**config.mk**
```make
export PLATFORM = asap7
export DESIGN_NAME = serial_tx9_flat
export DESIGN_NICKNAME = d
export VERILOG_FILES = /design/src/rtl/serial_tx9_if.sv /design/src/rtl/serial_tx9.sv /design/src/flat_wrapper.sv
export SDC_FILE = /design/constraint.sdc
export NUM_CORES = 1
export LEC_CHECK = 0
export BUFFER_PORTS_ARGS = -buffer_cell BUFx4_ASAP7_75t_R
export CAP_MARGIN = 20
export CORE_MARGIN = 2
export CORE_UTILIZATION = 30
export CORNER = BC
export CTS_BUF_LIST = BUFx16f_ASAP7_75t_R
export DETAILED_ROUTE_END_ITERATION = 10
export PLACE_DENSITY = 0.59
export SLEW_MARGIN = 20
export SYNTH_ARGS = -nofsm -noshare
export SYNTH_HDL_FRONTEND = slang
export SYNTH_SLANG_ARGS = --single-unit
```
**constraint.sdc**
```tcl
# times in ps, capacitances in fF
create_clock -name clk -period 290 [get_ports clk]
set_input_delay 43.5 -clock clk [delete_from_list [all_inputs] [get_ports clk]]
set_output_delay 43.5 -clock clk [all_outputs]
set_load 1 [all_outputs]
```
**src/rtl/serial_tx9_if.sv**
```systemverilog
// Byte-producer to serial-transmitter handshake plus the line-side outputs.
// The producer uses the master modport; the transmitter uses the slave modport.
interface serial_tx9_if;
   logic [7:0] data_in;
   logic       start;
   logic       ready;
   logic       tx;
   logic       busy;
   logic       done;

   modport master (
      output data_in,
      output start,
      input  ready,
      input  tx,
      input  busy,
      input  done
   );

   modport slave (
      input  data_in,
      input  start,
      output ready,
      output tx,
      output busy,
      output done
   );
endinterface

```
**src/rtl/serial_tx9.sv**
```systemverilog
// LSB-first framed serial transmitter: start(0), D0..D7, parity, stop(1).
// Every line bit is held CLKS_PER_BIT clocks; all outputs come straight from flops.
module serial_tx9 #(
   parameter int CLKS_PER_BIT = 16,
   parameter bit PARITY_ODD   = 1'b1
) (
   input  logic          clk,
   input  logic          reset,
   serial_tx9_if.slave   bus
);

   localparam int BAUD_W = (CLKS_PER_BIT > 1) ? $clog2(CLKS_PER_BIT) : 1;
   localparam logic [BAUD_W-1:0] BAUD_LAST = BAUD_W'(CLKS_PER_BIT - 1);

   typedef enum logic [2:0] {
      S_IDLE   = 3'd0,
      S_START  = 3'd1,
      S_DATA   = 3'd2,
      S_PARITY = 3'd3,
      S_STOP   = 3'd4
   } state_t;

   state_t              state_q, state_d;
   logic [BAUD_W-1:0]   baud_q, baud_d;
   logic [2:0]          bit_q, bit_d;
   logic [8:0]          shreg_q, shreg_d;
   logic                tx_q, tx_d;
   logic                busy_q, busy_d;
   logic                ready_q, ready_d;
   logic                done_q, done_d;
   logic                accept_s;
   logic                baud_end_s;

   function automatic logic parity_of(input logic [7:0] data);
      parity_of = (^data) ^ PARITY_ODD;
   endfunction

   assign accept_s   = bus.start & ready_q;
   assign baud_end_s = (baud_q == BAUD_LAST);

   always_ff @(posedge clk or posedge reset) begin
      if (reset) begin
         state_q <= S_IDLE;
         baud_q  <= '0;
         bit_q   <= 3'd0;
         shreg_q <= 9'h1FF;
         tx_q    <= 1'b1;
         busy_q  <= 1'b0;
         ready_q <= 1'b1;
         done_q  <= 1'b0;
      end else begin
         state_q <= state_d;
         baud_q  <= baud_d;
         bit_q   <= bit_d;
         shreg_q <= shreg_d;
         tx_q    <= tx_d;
         busy_q  <= busy_d;
         ready_q <= ready_d;
         done_q  <= done_d;
      end
   end

   always_comb begin
      state_d = state_q;
      baud_d  = baud_q;
      bit_d   = bit_q;
      shreg_d = shreg_q;
      case (state_q)
         S_IDLE: begin
            baud_d = '0;
            bit_d  = 3'd0;
            if (accept_s) begin
               state_d = S_START;
               shreg_d = {parity_of(bus.data_in), bus.data_in};
            end else begin
               state_d = S_IDLE;
            end
         end
         S_START: begin
            if (baud_end_s) begin
               baud_d  = '0;
               state_d = S_DATA;
            end else begin
               baud_d  = baud_q + BAUD_W'(1);
            end
         end
         S_DATA: begin
            // Shift at each bit end; after eight shifts shreg[0] holds parity.
            if (baud_end_s) begin
               baud_d  = '0;
               shreg_d = {1'b1, shreg_q[8:1]};
               if (bit_q == 3'd7) begin
                  bit_d   = 3'd0;
                  state_d = S_PARITY;
               end else begin
                  bit_d   = bit_q + 3'd1;
               end
            end else begin
               baud_d  = baud_q + BAUD_W'(1);
            end
         end
         S_PARITY: begin
            if (baud_end_s) begin
               baud_d  = '0;
               state_d = S_STOP;
            end else begin
               baud_d  = baud_q + BAUD_W'(1);
            end
         end
         S_STOP: begin
            if (baud_end_s) begin
               baud_d  = '0;
               state_d = S_IDLE;
            end else begin
               baud_d  = baud_q + BAUD_W'(1);
            end
         end
         default: begin
            state_d = S_IDLE;
            baud_d  = '0;
            bit_d   = 3'd0;
            shreg_d = 9'h1FF;
         end
      endcase
   end

   // Outputs are decoded from the next state so the flops line up with state_q.
   always_comb begin
      tx_d   = 1'b1;
      busy_d = 1'b1;
      case (state_d)
         S_IDLE: begin
            tx_d   = 1'b1;
            busy_d = 1'b0;
         end
         S_START: begin
            tx_d   = 1'b0;
         end
         S_DATA, S_PARITY: begin
            tx_d   = shreg_d[0];
         end
         S_STOP: begin
            tx_d   = 1'b1;
         end
         default: begin
            tx_d   = 1'b1;
            busy_d = 1'b0;
         end
      endcase
      ready_d = ~busy_d;
      if ((state_q == S_STOP) && baud_end_s) begin
         done_d = 1'b1;
      end else begin
         done_d = 1'b0;
      end
   end

   assign bus.tx    = tx_q;
   assign bus.busy  = busy_q;
   assign bus.ready = ready_q;
   assign bus.done  = done_q;

endmodule

```
**src/flat_wrapper.sv**
```systemverilog
// flat-port wrapper written by rule: the top's interface ports become plain ports
module serial_tx9_flat 
#(
   parameter int CLKS_PER_BIT = 16,
   parameter bit PARITY_ODD   = 1'b1
)
  (clk, reset, bus_data_in, bus_start, bus_ready, bus_tx, bus_busy, bus_done);
  serial_tx9_if bus_i ();
  input  logic clk;
  input  logic reset;
  input wire logic [$bits(bus_i.data_in)-1:0] bus_data_in;
  input wire logic [$bits(bus_i.start)-1:0] bus_start;
  output wire logic [$bits(bus_i.ready)-1:0] bus_ready;
  output wire logic [$bits(bus_i.tx)-1:0] bus_tx;
  output wire logic [$bits(bus_i.busy)-1:0] bus_busy;
  output wire logic [$bits(bus_i.done)-1:0] bus_done;
  assign bus_i.data_in = bus_data_in;
  assign bus_i.start = bus_start;
  assign bus_ready = bus_i.ready;
  assign bus_tx = bus_i.tx;
  assign bus_busy = bus_i.busy;
  assign bus_done = bus_i.done;
  serial_tx9 #(.CLKS_PER_BIT(CLKS_PER_BIT), .PARITY_ODD(PARITY_ODD)) u_core (.clk(clk), .reset(reset), .bus(bus_i));
endmodule
```
==> flow_summary.yaml, run 1 <==
status:
  outcome: "finished clean"
detailed_routing:
  postRouteAntennaNets: 0
  m3_wirelength_um: 150
  wire_per_inst_um: 1.43
  drtIter0Drc: 43
  drt-m2-wl_um: 143
  wl_um: 328
  drtPass1Iterations: 2
  via_per_inst: 5.39
  top_layer: "M5"
  wl_m4_um: 14
  drc_errors: 0
  vias: 1239
clock_network:
  cts_root_buf: "BUFx16f"
  cts_setup_buffers: 0
  hold_buffers: 0
  cts.sinks: 23
  post_cts_resized: 0
  htree_levels: 1
  clk_pin_slew_worst_paths_ps: 9
  insertion_delay_ps: 30
  cts_max_path_buffers: 2
  cts_tree: "done"
  cts_buffers: 3
min_path:
  worst_hold_path.endpoint: "u_core.shreg_q[1]$_DFFE_PP1P_"
  hold_path.class: "reg2reg"
  min_from: "u_core.shreg_q[1]$_DFFE_PP1P_"
  hold-path-cell-count: 2
power_and_ir_drop:
  total_power_mw: 0.657
  power.internal_mw: 0.438
  seqPwrFrac_pct: 34.6
  vdd_drop_max_mv: 4.54
  pwr-share-comb_pct: 44.0
  swShare_pct: 33.3
  leakage_nw: 12.0
  pwr_density_cell_mw_per_mm2: 27200
  p_clk_share_pct: 21.3
  power.switching_mw: 0.219
logic_synthesis:
  postSynthCellCount: 138
  yosys-top-cells-area: "DFFASRHQNx1 (44%), XNOR2x2 (6.5%), INVx1 (4.8%)"
  synth.yosys.warnings: 1
  synth_seq_cells: 23
  seq_area_frac_synth_pct: 43.9
  ys.flop_type: "DFFASRHQNx1"
  synthArstFlopShare_pct: 100
  netlist_area_um2: 19.9
  yosys.area.top_type_share_pct: 43.9
  synth.avg_cell_area_um2: 0.144
  synth_cell_types: 30
  synth_top_cell_by_area: "DFFASRHQNx1"
  synth_common_cells: "DFFASRHQNx1 (23), INVx1 (22), NAND2x1 (11), AO21x1 (9), OA21x2 (9)"
  yosysMostFrequentCell: "DFFASRHQNx1"
sta:
  finalWorstSetupSlack_ps: 54.2
  setup_viol: 0
  final-hold-violation-count: 0
  slew_viol_final: 0
  max_freq_mhz: 4240
  fin_tns_setup_ps: 0
  tightest_slew_ps: 163
  rsz0062_at_grt: "no"
  worst_clock_skew_ps: 2.26
  fin_crit_sh_pct: 81.3
  min_period_ps: 236
  maxSlewHeadroom_pct: 49.2
floorplan:
  num_rows: 29
  die_width_um: 12.1
  initial_utilization_pct: 31.5
  ioPinCount: 15
  coreArea_um2: 63.0
  dieArea_um2: 147
  fp.dieH_um: 12.1
setup_path:
  cp-start-kind: "flip-flop"
  cp.arrival_ps: 251
  ff2ff_path_depth: 5
  critPathRequiredTime_ps: 305
  worst-path-max-fanout: 15
  rrSetupSlack_ps: 54
  r2r-end: "u_core.shreg_q[8]$_DFFE_PP1P_"
  end_kind: "flip-flop"
  critPathKind: "reg2reg"
  r2r-start: "u_core.state_q[2]$_DFF_PP0_"
placement:
  dpl_worst_slack_ps: 57.4
  hpwlAfterDp_um: 259
  port_buffers: 14
  place_congestion: 0.549
global_route:
  grt-ovfl-total: 0
  track_usage_pct: 2.84
  grt_pass1_vias: 1172
  grt_max_degree: 24
  grt_pass1_wl_um: 557
finish:
  diodes: 0
  nNetsFinal: 184
  syn2layout_area_growth_pct: 21.5
  drive_above_1_share_pct: 30.8
flow_run:
  cap_violations: 0
flip-flops by register name, summed over array words and instances, names as in the netlist:
signal / count
u_core.baud_q: 4
u_core.bus.done: 1
u_core.state_q: 3
u_core.bus.ready: 1
u_core.bit_q: 3
u_core.bus.tx: 1
u_core.bus.busy: 1
u_core.shreg_q: 9
metal layers:
metal	vias to the layer above	track usage, %
M1	507	-
M2	671	6.51
M3	47	5.15
M4	14	0.667
M5	0	1.64
M6	0	0
M7	-	0
metrics by stage:
step / hold slack [ps] / utilization [%] / area (µm²) / instances
floorplan: 46.6 / - / 20.8 / 160
global placement: 48.1 / 36.7 / 23.1 / 226
detailed placement: 48.1 / 36.7 / 23.1 / 226
CTS: 48.7 / 38.3 / 24.1 / 230
global route: 50.0 / 38.3 / 24.1 / 230
finish: 48.9 / 38.3 / 24.1 / 230
final cells by class:
class	count	area [µm²]
fill	319	38.9
multi-input combinational	84	9.14
sequential	23	8.72
tap	58	1.69
timing repair buffer	15	1.52
inverter	23	1.04
tie	23	1.01
clock buffer	3	0.962
clock inverter	1	0.0583
worst max-delay path, stage by stage, from the launching register on:
cell	delay [ps]
DFFASRHQNx1	72
INVx1	18
AND2x2	25
OR4x1	58
AO32x1	38
INVx1	6
cells by family after synthesis:
group | count (synthesis) | synth area share, %
other | 1 | 0.220
and+or+nand+nor | 40 | 19.0
buffers and inverters | 30 | 9.84
xor gates and xnor gates | 11 | 8.88
AOI/OAI and AO/OA | 33 | 18.1
DFF | 23 | 43.9
power by group through the flow:
stage | clock network [mW] | registers (mW) | logic, mW
final | 0.140 | 0.228 | 0.289
after global routing | 0.146 | 0.232 | 0.305
after CTS | 0.142 | 0.228 | 0.290
after detailed placement | 0 | 0.230 | 0.289
after global placement | 0 | 0.230 | 0.288
after floorplan | 0 | 0.215 | 0.293
worst max path at each step:
stage,start,slack (ps),to
4_1_cts,u_core.state_q[2]$_DFF_PP0_,55,u_core.shreg_q[8]$_DFFE_PP1P_
5_1_grt,u_core.state_q[2]$_DFF_PP0_,43,u_core.shreg_q[8]$_DFFE_PP1P_
3_5_place_dp,u_core.state_q[2]$_DFF_PP0_,57,u_core.shreg_q[8]$_DFFE_PP1P_
2_1_floorplan,u_core.baud_q[1]$_DFF_PP0_,78,u_core.shreg_q[5]$_DFFE_PP1P_
3_3_place_gp,u_core.state_q[2]$_DFF_PP0_,59,u_core.shreg_q[8]$_DFFE_PP1P_
6_report,u_core.state_q[2]$_DFF_PP0_,54,u_core.shreg_q[8]$_DFFE_PP1P_
placed cells by master, fill, tap and decap left out, drive strengths merged:
cell,Yosys,layout
AND5,2,2
OAI21,3,3
OA21,9,9
AO32,2,2
AO221,1,1
AND2,7,7
TIEHI,1,23
XNOR2,8,8
AND4,1,1
AND3,7,7
OR4,4,4
DFFASRHQN,23,23
NAND2,11,11
NOR2,1,1
NOR3,1,1
OR2,1,1
AO33,1,1
INV,23,24
XOR2,3,3
OR5,1,1
AO21,10,10
AO22,7,7
BUF,7,18
OR3,4,4
Note: power is estimated with default switching activity, not from simulation.
==> run 2, diff against run 1 <==
==> constraint.sdc (replaced) <==
# times in ps, capacitances in fF
create_clock -name clk -period 238 [get_ports clk]
set_input_delay 35.7 -clock clk [delete_from_list [all_inputs] [get_ports clk]]
set_output_delay 35.7 -clock clk [all_outputs]
set_load 1 [all_outputs]
==> flow_summary.yaml, run 2 (synthesis gave the netlist of run 1 again) <==
status:
  outcome: "finished clean"
placement:
  place_congestion: 0.534
  hpwlAfterDp_um: 258
  port_buffers: 14
clock_network:
  htree_levels: 1
  clk_pin_slew_worst_paths_ps: 9
  hold_buffers: 0
  cts.sinks: 23
  cts_root_buf: "BUFx16f"
  post_cts_resized: 0
  insertion_delay_ps: 29
  cts_buffers: 3
  cts_setup_buffers: 0
  cts_tree: "done"
  cts_max_path_buffers: 2
setup_path:
  end_kind: "flip-flop"
  critPathKind: "reg2reg"
  worst-path-max-fanout: 15
  critPathRequiredTime_ps: 252
  cp.arrival_ps: 230
  cp-start-kind: "flip-flop"
global_route:
  grt_pass1_vias: 1264
  grt-ovfl-total: 0
  grt_pass1_wl_um: 566
  track_usage_pct: 2.91
  grt_max_degree: 18
floorplan:
  coreArea_um2: 63.0
  die_width_um: 12.1
  fp.dieH_um: 12.1
  initial_utilization_pct: 31.5
  ioPinCount: 15
  dieArea_um2: 147
  num_rows: 29
finish:
  layout_common_cells: "DFFASRHQNx1 (23), TIEHIx1 (23), INVx1 (22)"
  diodes: 0
  drive_above_1_share_pct: 32.8
  regMostFlops: "u_core.shreg_q"
  fillers: 326
  fin_util_pct: 39.0
  reg_top3: "u_core.shreg_q: 9 flops, u_core.baud_q: 4 flops"
  nNetsFinal: 189
  largest_reg_flops: 9
  syn2layout_area_growth_pct: 23.7
detailed_routing:
  drtPass1Iterations: 2
  wire_per_inst_um: 1.42
  postRouteAntennaNets: 0
  drtIter0Drc: 10
  vias: 1322
  wl_um: 334
  via_per_inst: 5.63
  drc_errors: 0
power_and_ir_drop:
  pwr_density_cell_mw_per_mm2: 33300
  vdd_drop_max_mv: 6.25
  leakage_nw: 12.4
  total_power_mw: 0.818
sta:
  setup_viol: 0
  slew_viol_final: 0
  fin_tns_setup_ps: 0
  max_freq_mhz: 4650
  final-hold-violation-count: 0
  worst_clock_skew_ps: 1.82
  tightest_slew_ps: 130
  rsz0062_at_grt: "no"
  fin_crit_sh_pct: 90.4
  min_period_ps: 215
  maxSlewHeadroom_pct: 59.4
  hold-worst-slack_ps: 43.4
min_path:
  hold_path.class: "in2async"
flow_run:
  cap_violations: 0
run 2: layer usage:
layer / global-route usage [%] / wire, µm
M5: 1.97 / 22
M2: 6.35 / 140
M3: 5.32 / 155
M7: 0 / 0
M6: 0 / 0
M4: 0.721 / 14
run 2: where the power goes:
group          switching (mW)  internal [mW]  leakage, nW
registers              0.0458          0.219         2.60
logic                   0.169          0.213         8.78
clock network          0.0543          0.116         1.01
run 2: final timing paths:
check | depth (start not counted) | to | startpoint | slack [ps]
worst max-delay path | 6 | u_core.shreg_q[8]$_DFFE_PP1P_ | u_core.baud_q[3]$_DFF_PP0_ | 23
worst min-delay path | 2 | u_core.state_q[1]$_DFF_PP0_ | reset | 43
worst max register to register | 6 | u_core.shreg_q[8]$_DFFE_PP1P_ | u_core.baud_q[3]$_DFF_PP0_ | 23
worst min register to register | 2 | u_core.shreg_q[6]$_DFFE_PP1P_ | u_core.shreg_q[6]$_DFFE_PP1P_ | 48
max in group asynchronous | 3 | u_core.bit_q[0]$_DFFE_PP0P_ | reset | 134
min in group clk | 3 | u_core.shreg_q[0]$_DFF_PP1_ | bus_data_in[0] | 47
run 2: final cells by class:
| class | instances | area (µm²) | area share (%) |
|---|---|---|---|
| clock buffers | 3 | 0.962 | 3.92 |
| clock inverters | 1 | 0.0583 | 0.237 |
| inverters | 23 | 1.04 | 4.21 |
| multi-input cells | 84 | 9.14 | 37.2 |
| flip-flops and latches | 23 | 8.72 | 35.5 |
| well taps | 58 | 1.69 | 6.88 |
| tie cells | 23 | 1.01 | 4.09 |
| repair buffers | 20 | 1.95 | 7.95 |
run 2: worst max-delay path, stage by stage, from the launching register on:
cell	delay, ps
DFFASRHQNx1	46
OR4x1	44
AND4x2	24
OR4x1	26
BUFx3	24
AO32x1	27
INVx1	6
run 2: metrics by stage:
stage	cells	instance area [µm²]	setup slack (ps)
after global routing	235	24.6	18.5
after CTS	235	24.6	23.8
after global placement	231	23.5	27.6
after detailed placement	231	23.5	26.1
after floorplan	160	20.8	25.9
final	235	24.6	22.8
==> run 3, diff against run 2 <==
==> constraint.sdc (replaced) <==
# times in ps, capacitances in fF
create_clock -name clk -period 200 [get_ports clk]
set_input_delay 30 -clock clk [delete_from_list [all_inputs] [get_ports clk]]
set_output_delay 30 -clock clk [all_outputs]
set_load 1 [all_outputs]
==> flow_summary.yaml, run 3 (synthesis gave the netlist of run 1 again) <==
status:
  outcome: "finished clean"
setup_path:
  cp.arrival_ps: 209
  worst-path-buf-inv: 1
  cp_cell_sequence: "OR4x2, AND4x2, OR4x1, BUFx6f, NAND2x1, OA21x2"
  crit_family: "simple AND/OR/NAND/NOR gates"
  worst-path-max-fanout: 7
  r2r-start: "u_core.baud_q[1]$_DFF_PP0_"
  critPathRequiredTime_ps: 215
  cp-start-kind: "flip-flop"
  end_kind: "flip-flop"
  critPathSlowestCell: "DFFASRHQNx1"
  critical-path-max-stage-delay_ps: 42
  ff2ff_path_depth: 6
  r2r-end: "u_core.shreg_q[3]$_DFFE_PP1P_"
  critPathKind: "reg2reg"
  rrSetupSlack_ps: 7
finish:
  fin_util_pct: 40.3
  drive_above_1_share_pct: 36.2
  regMostFlops: "u_core.shreg_q"
  fin_area_um2: 25.4
  nNetsFinal: 197
  fillers: 346
  diodes: 0
  layout_common_cells: "DFFASRHQNx1 (23), TIEHIx1 (23), INVx1 (22)"
  syn2layout_area_growth_pct: 28.0
  largest_reg_flops: 9
  instances_no_fill: 243
  reg_top3: "u_core.shreg_q: 9 flops, u_core.baud_q: 4 flops"
clock_network:
  cts_tree: "done"
  cts_max_path_buffers: 2
  insertion_delay_ps: 29
  clk_pin_slew_worst_paths_ps: 9
  cts_buffers: 3
  cts_setup_buffers: 0
  htree_levels: 1
  cts.sinks: 23
  cts_root_buf: "BUFx16f"
floorplan:
  fp.dieH_um: 12.1
  die_width_um: 12.1
  coreArea_um2: 63.0
  dieArea_um2: 147
  ioPinCount: 15
  num_rows: 29
  initial_utilization_pct: 31.5
placement:
  place_congestion: 0.537
  hpwlAfterDp_um: 271
  dp_cells: 238
  port_buffers: 14
  dpl_cell_area_um2: 24.3
power_and_ir_drop:
  leakage_nw: 13.5
  pwr_density_cell_mw_per_mm2: 39700
  vdd_drop_max_mv: 7.02
global_route:
  grt_pass1_wl_um: 584
  grt-ovfl-total: 0
  grt_max_degree: 15
  track_usage_pct: 2.93
  grt_pass1_vias: 1303
min_path:
  min_from: "bus_data_in[0]"
  worst_hold_path.endpoint: "u_core.shreg_q[0]$_DFF_PP1_"
  hold_path.class: "in2reg"
  hold-path-cell-count: 3
sta:
  worst_clock_skew_ps: 1.61
  final-hold-violation-count: 0
  fin_crit_sh_pct: 96.7
  rsz0062_at_grt: "no"
  tightest_slew_ps: 102
  slew_viol_final: 0
  min_period_ps: 193
  maxSlewHeadroom_pct: 68.1
  setup_viol: 0
  hold-worst-slack_ps: 39.8
  max_freq_mhz: 5170
flow_run:
  cap_violations: 0
detailed_routing:
  postRouteAntennaNets: 0
  drc_errors: 0
  drtPass1Iterations: 3
  drtIter0Drc: 32
  wire_per_inst_um: 1.39
  via_per_inst: 5.44
  wl_um: 337
  vias: 1322
## run 3: worst reg2reg max path, stage by stage (launching register included)
cell	delay [ps]
DFFASRHQNx1	42
OR4x2	41
AND4x2	20
OR4x1	31
BUFx6f	19
NAND2x1	9
OA21x2	17
## run 3: power by group
part           switching (mW)  total, mW  internal [mW]
sequential             0.0515      0.312          0.260
combinational           0.211      0.489          0.279
clock                  0.0674      0.207          0.140
total                   0.330       1.01          0.679
## run 3: through the flow
step	worst slack, ps	power, mW	TNS, ps
2_1_floorplan	-10.4	0.736	-32.6
3_5_place_dp	6.64	0.801	0
6_report	6.61	1.01	0
4_1_cts	4.40	1.01	0
5_1_grt	0.389	1.05	0
3_3_place_gp	8.38	0.798	0
## run 3: worst max path at each step
stage                                          start                             to  slack (ps)  depth (start not counted)
after global placement    u_core.baud_q[1]$_DFF_PP0_  u_core.shreg_q[2]$_DFFE_PP1P_           8                          6
after floorplan           u_core.baud_q[1]$_DFF_PP0_  u_core.shreg_q[5]$_DFFE_PP1P_         -10                          8
after global routing      u_core.baud_q[1]$_DFF_PP0_  u_core.shreg_q[3]$_DFFE_PP1P_         0.4                          6
after detailed placement  u_core.baud_q[1]$_DFF_PP0_  u_core.shreg_q[3]$_DFFE_PP1P_           7                          6
final                     u_core.baud_q[1]$_DFF_PP0_  u_core.shreg_q[3]$_DFFE_PP1P_           7                          6
after CTS                 u_core.baud_q[1]$_DFF_PP0_  u_core.shreg_q[3]$_DFFE_PP1P_           4                          6
## run 3: layout make-up
type	count	area, µm²	area share, %
Inverter	23	1.04	4.07
Clock inverter	1	0.0875	0.344
Sequential cell	23	8.72	34.3
Clock buffer	3	0.962	3.79
Tie cell	23	1.01	3.96
Multi-Input combinational cell	84	9.16	36.0
Tap cell	58	1.69	6.66
Timing Repair Buffer	28	2.76	10.8
## run 3: what timing repair did
| item | 4_1_cts | 5_1_grt |
|---|---|---|
| endpoints found under the setup margin | 0 | 7 |
| resized for setup | 0 | 1 |
| hold buffers | 0 | 0 |
## run 3: routing by layer
| layer | vias up | wire, µm | global-route usage, % | share of wire (%) |
|---|---|---|---|---|
| M6 | 0 | 0 | 0 | 0 |
| M7 | - | 0 | 0 | 0 |
| M5 | 0 | 16 | 1.53 | 4.7 |
| M1 | 533 | - | - | - |
| M3 | 66 | 165 | 5.87 | 49 |
| M2 | 707 | 131 | 6.54 | 39 |
| M4 | 16 | 24 | 0.320 | 7.1 |
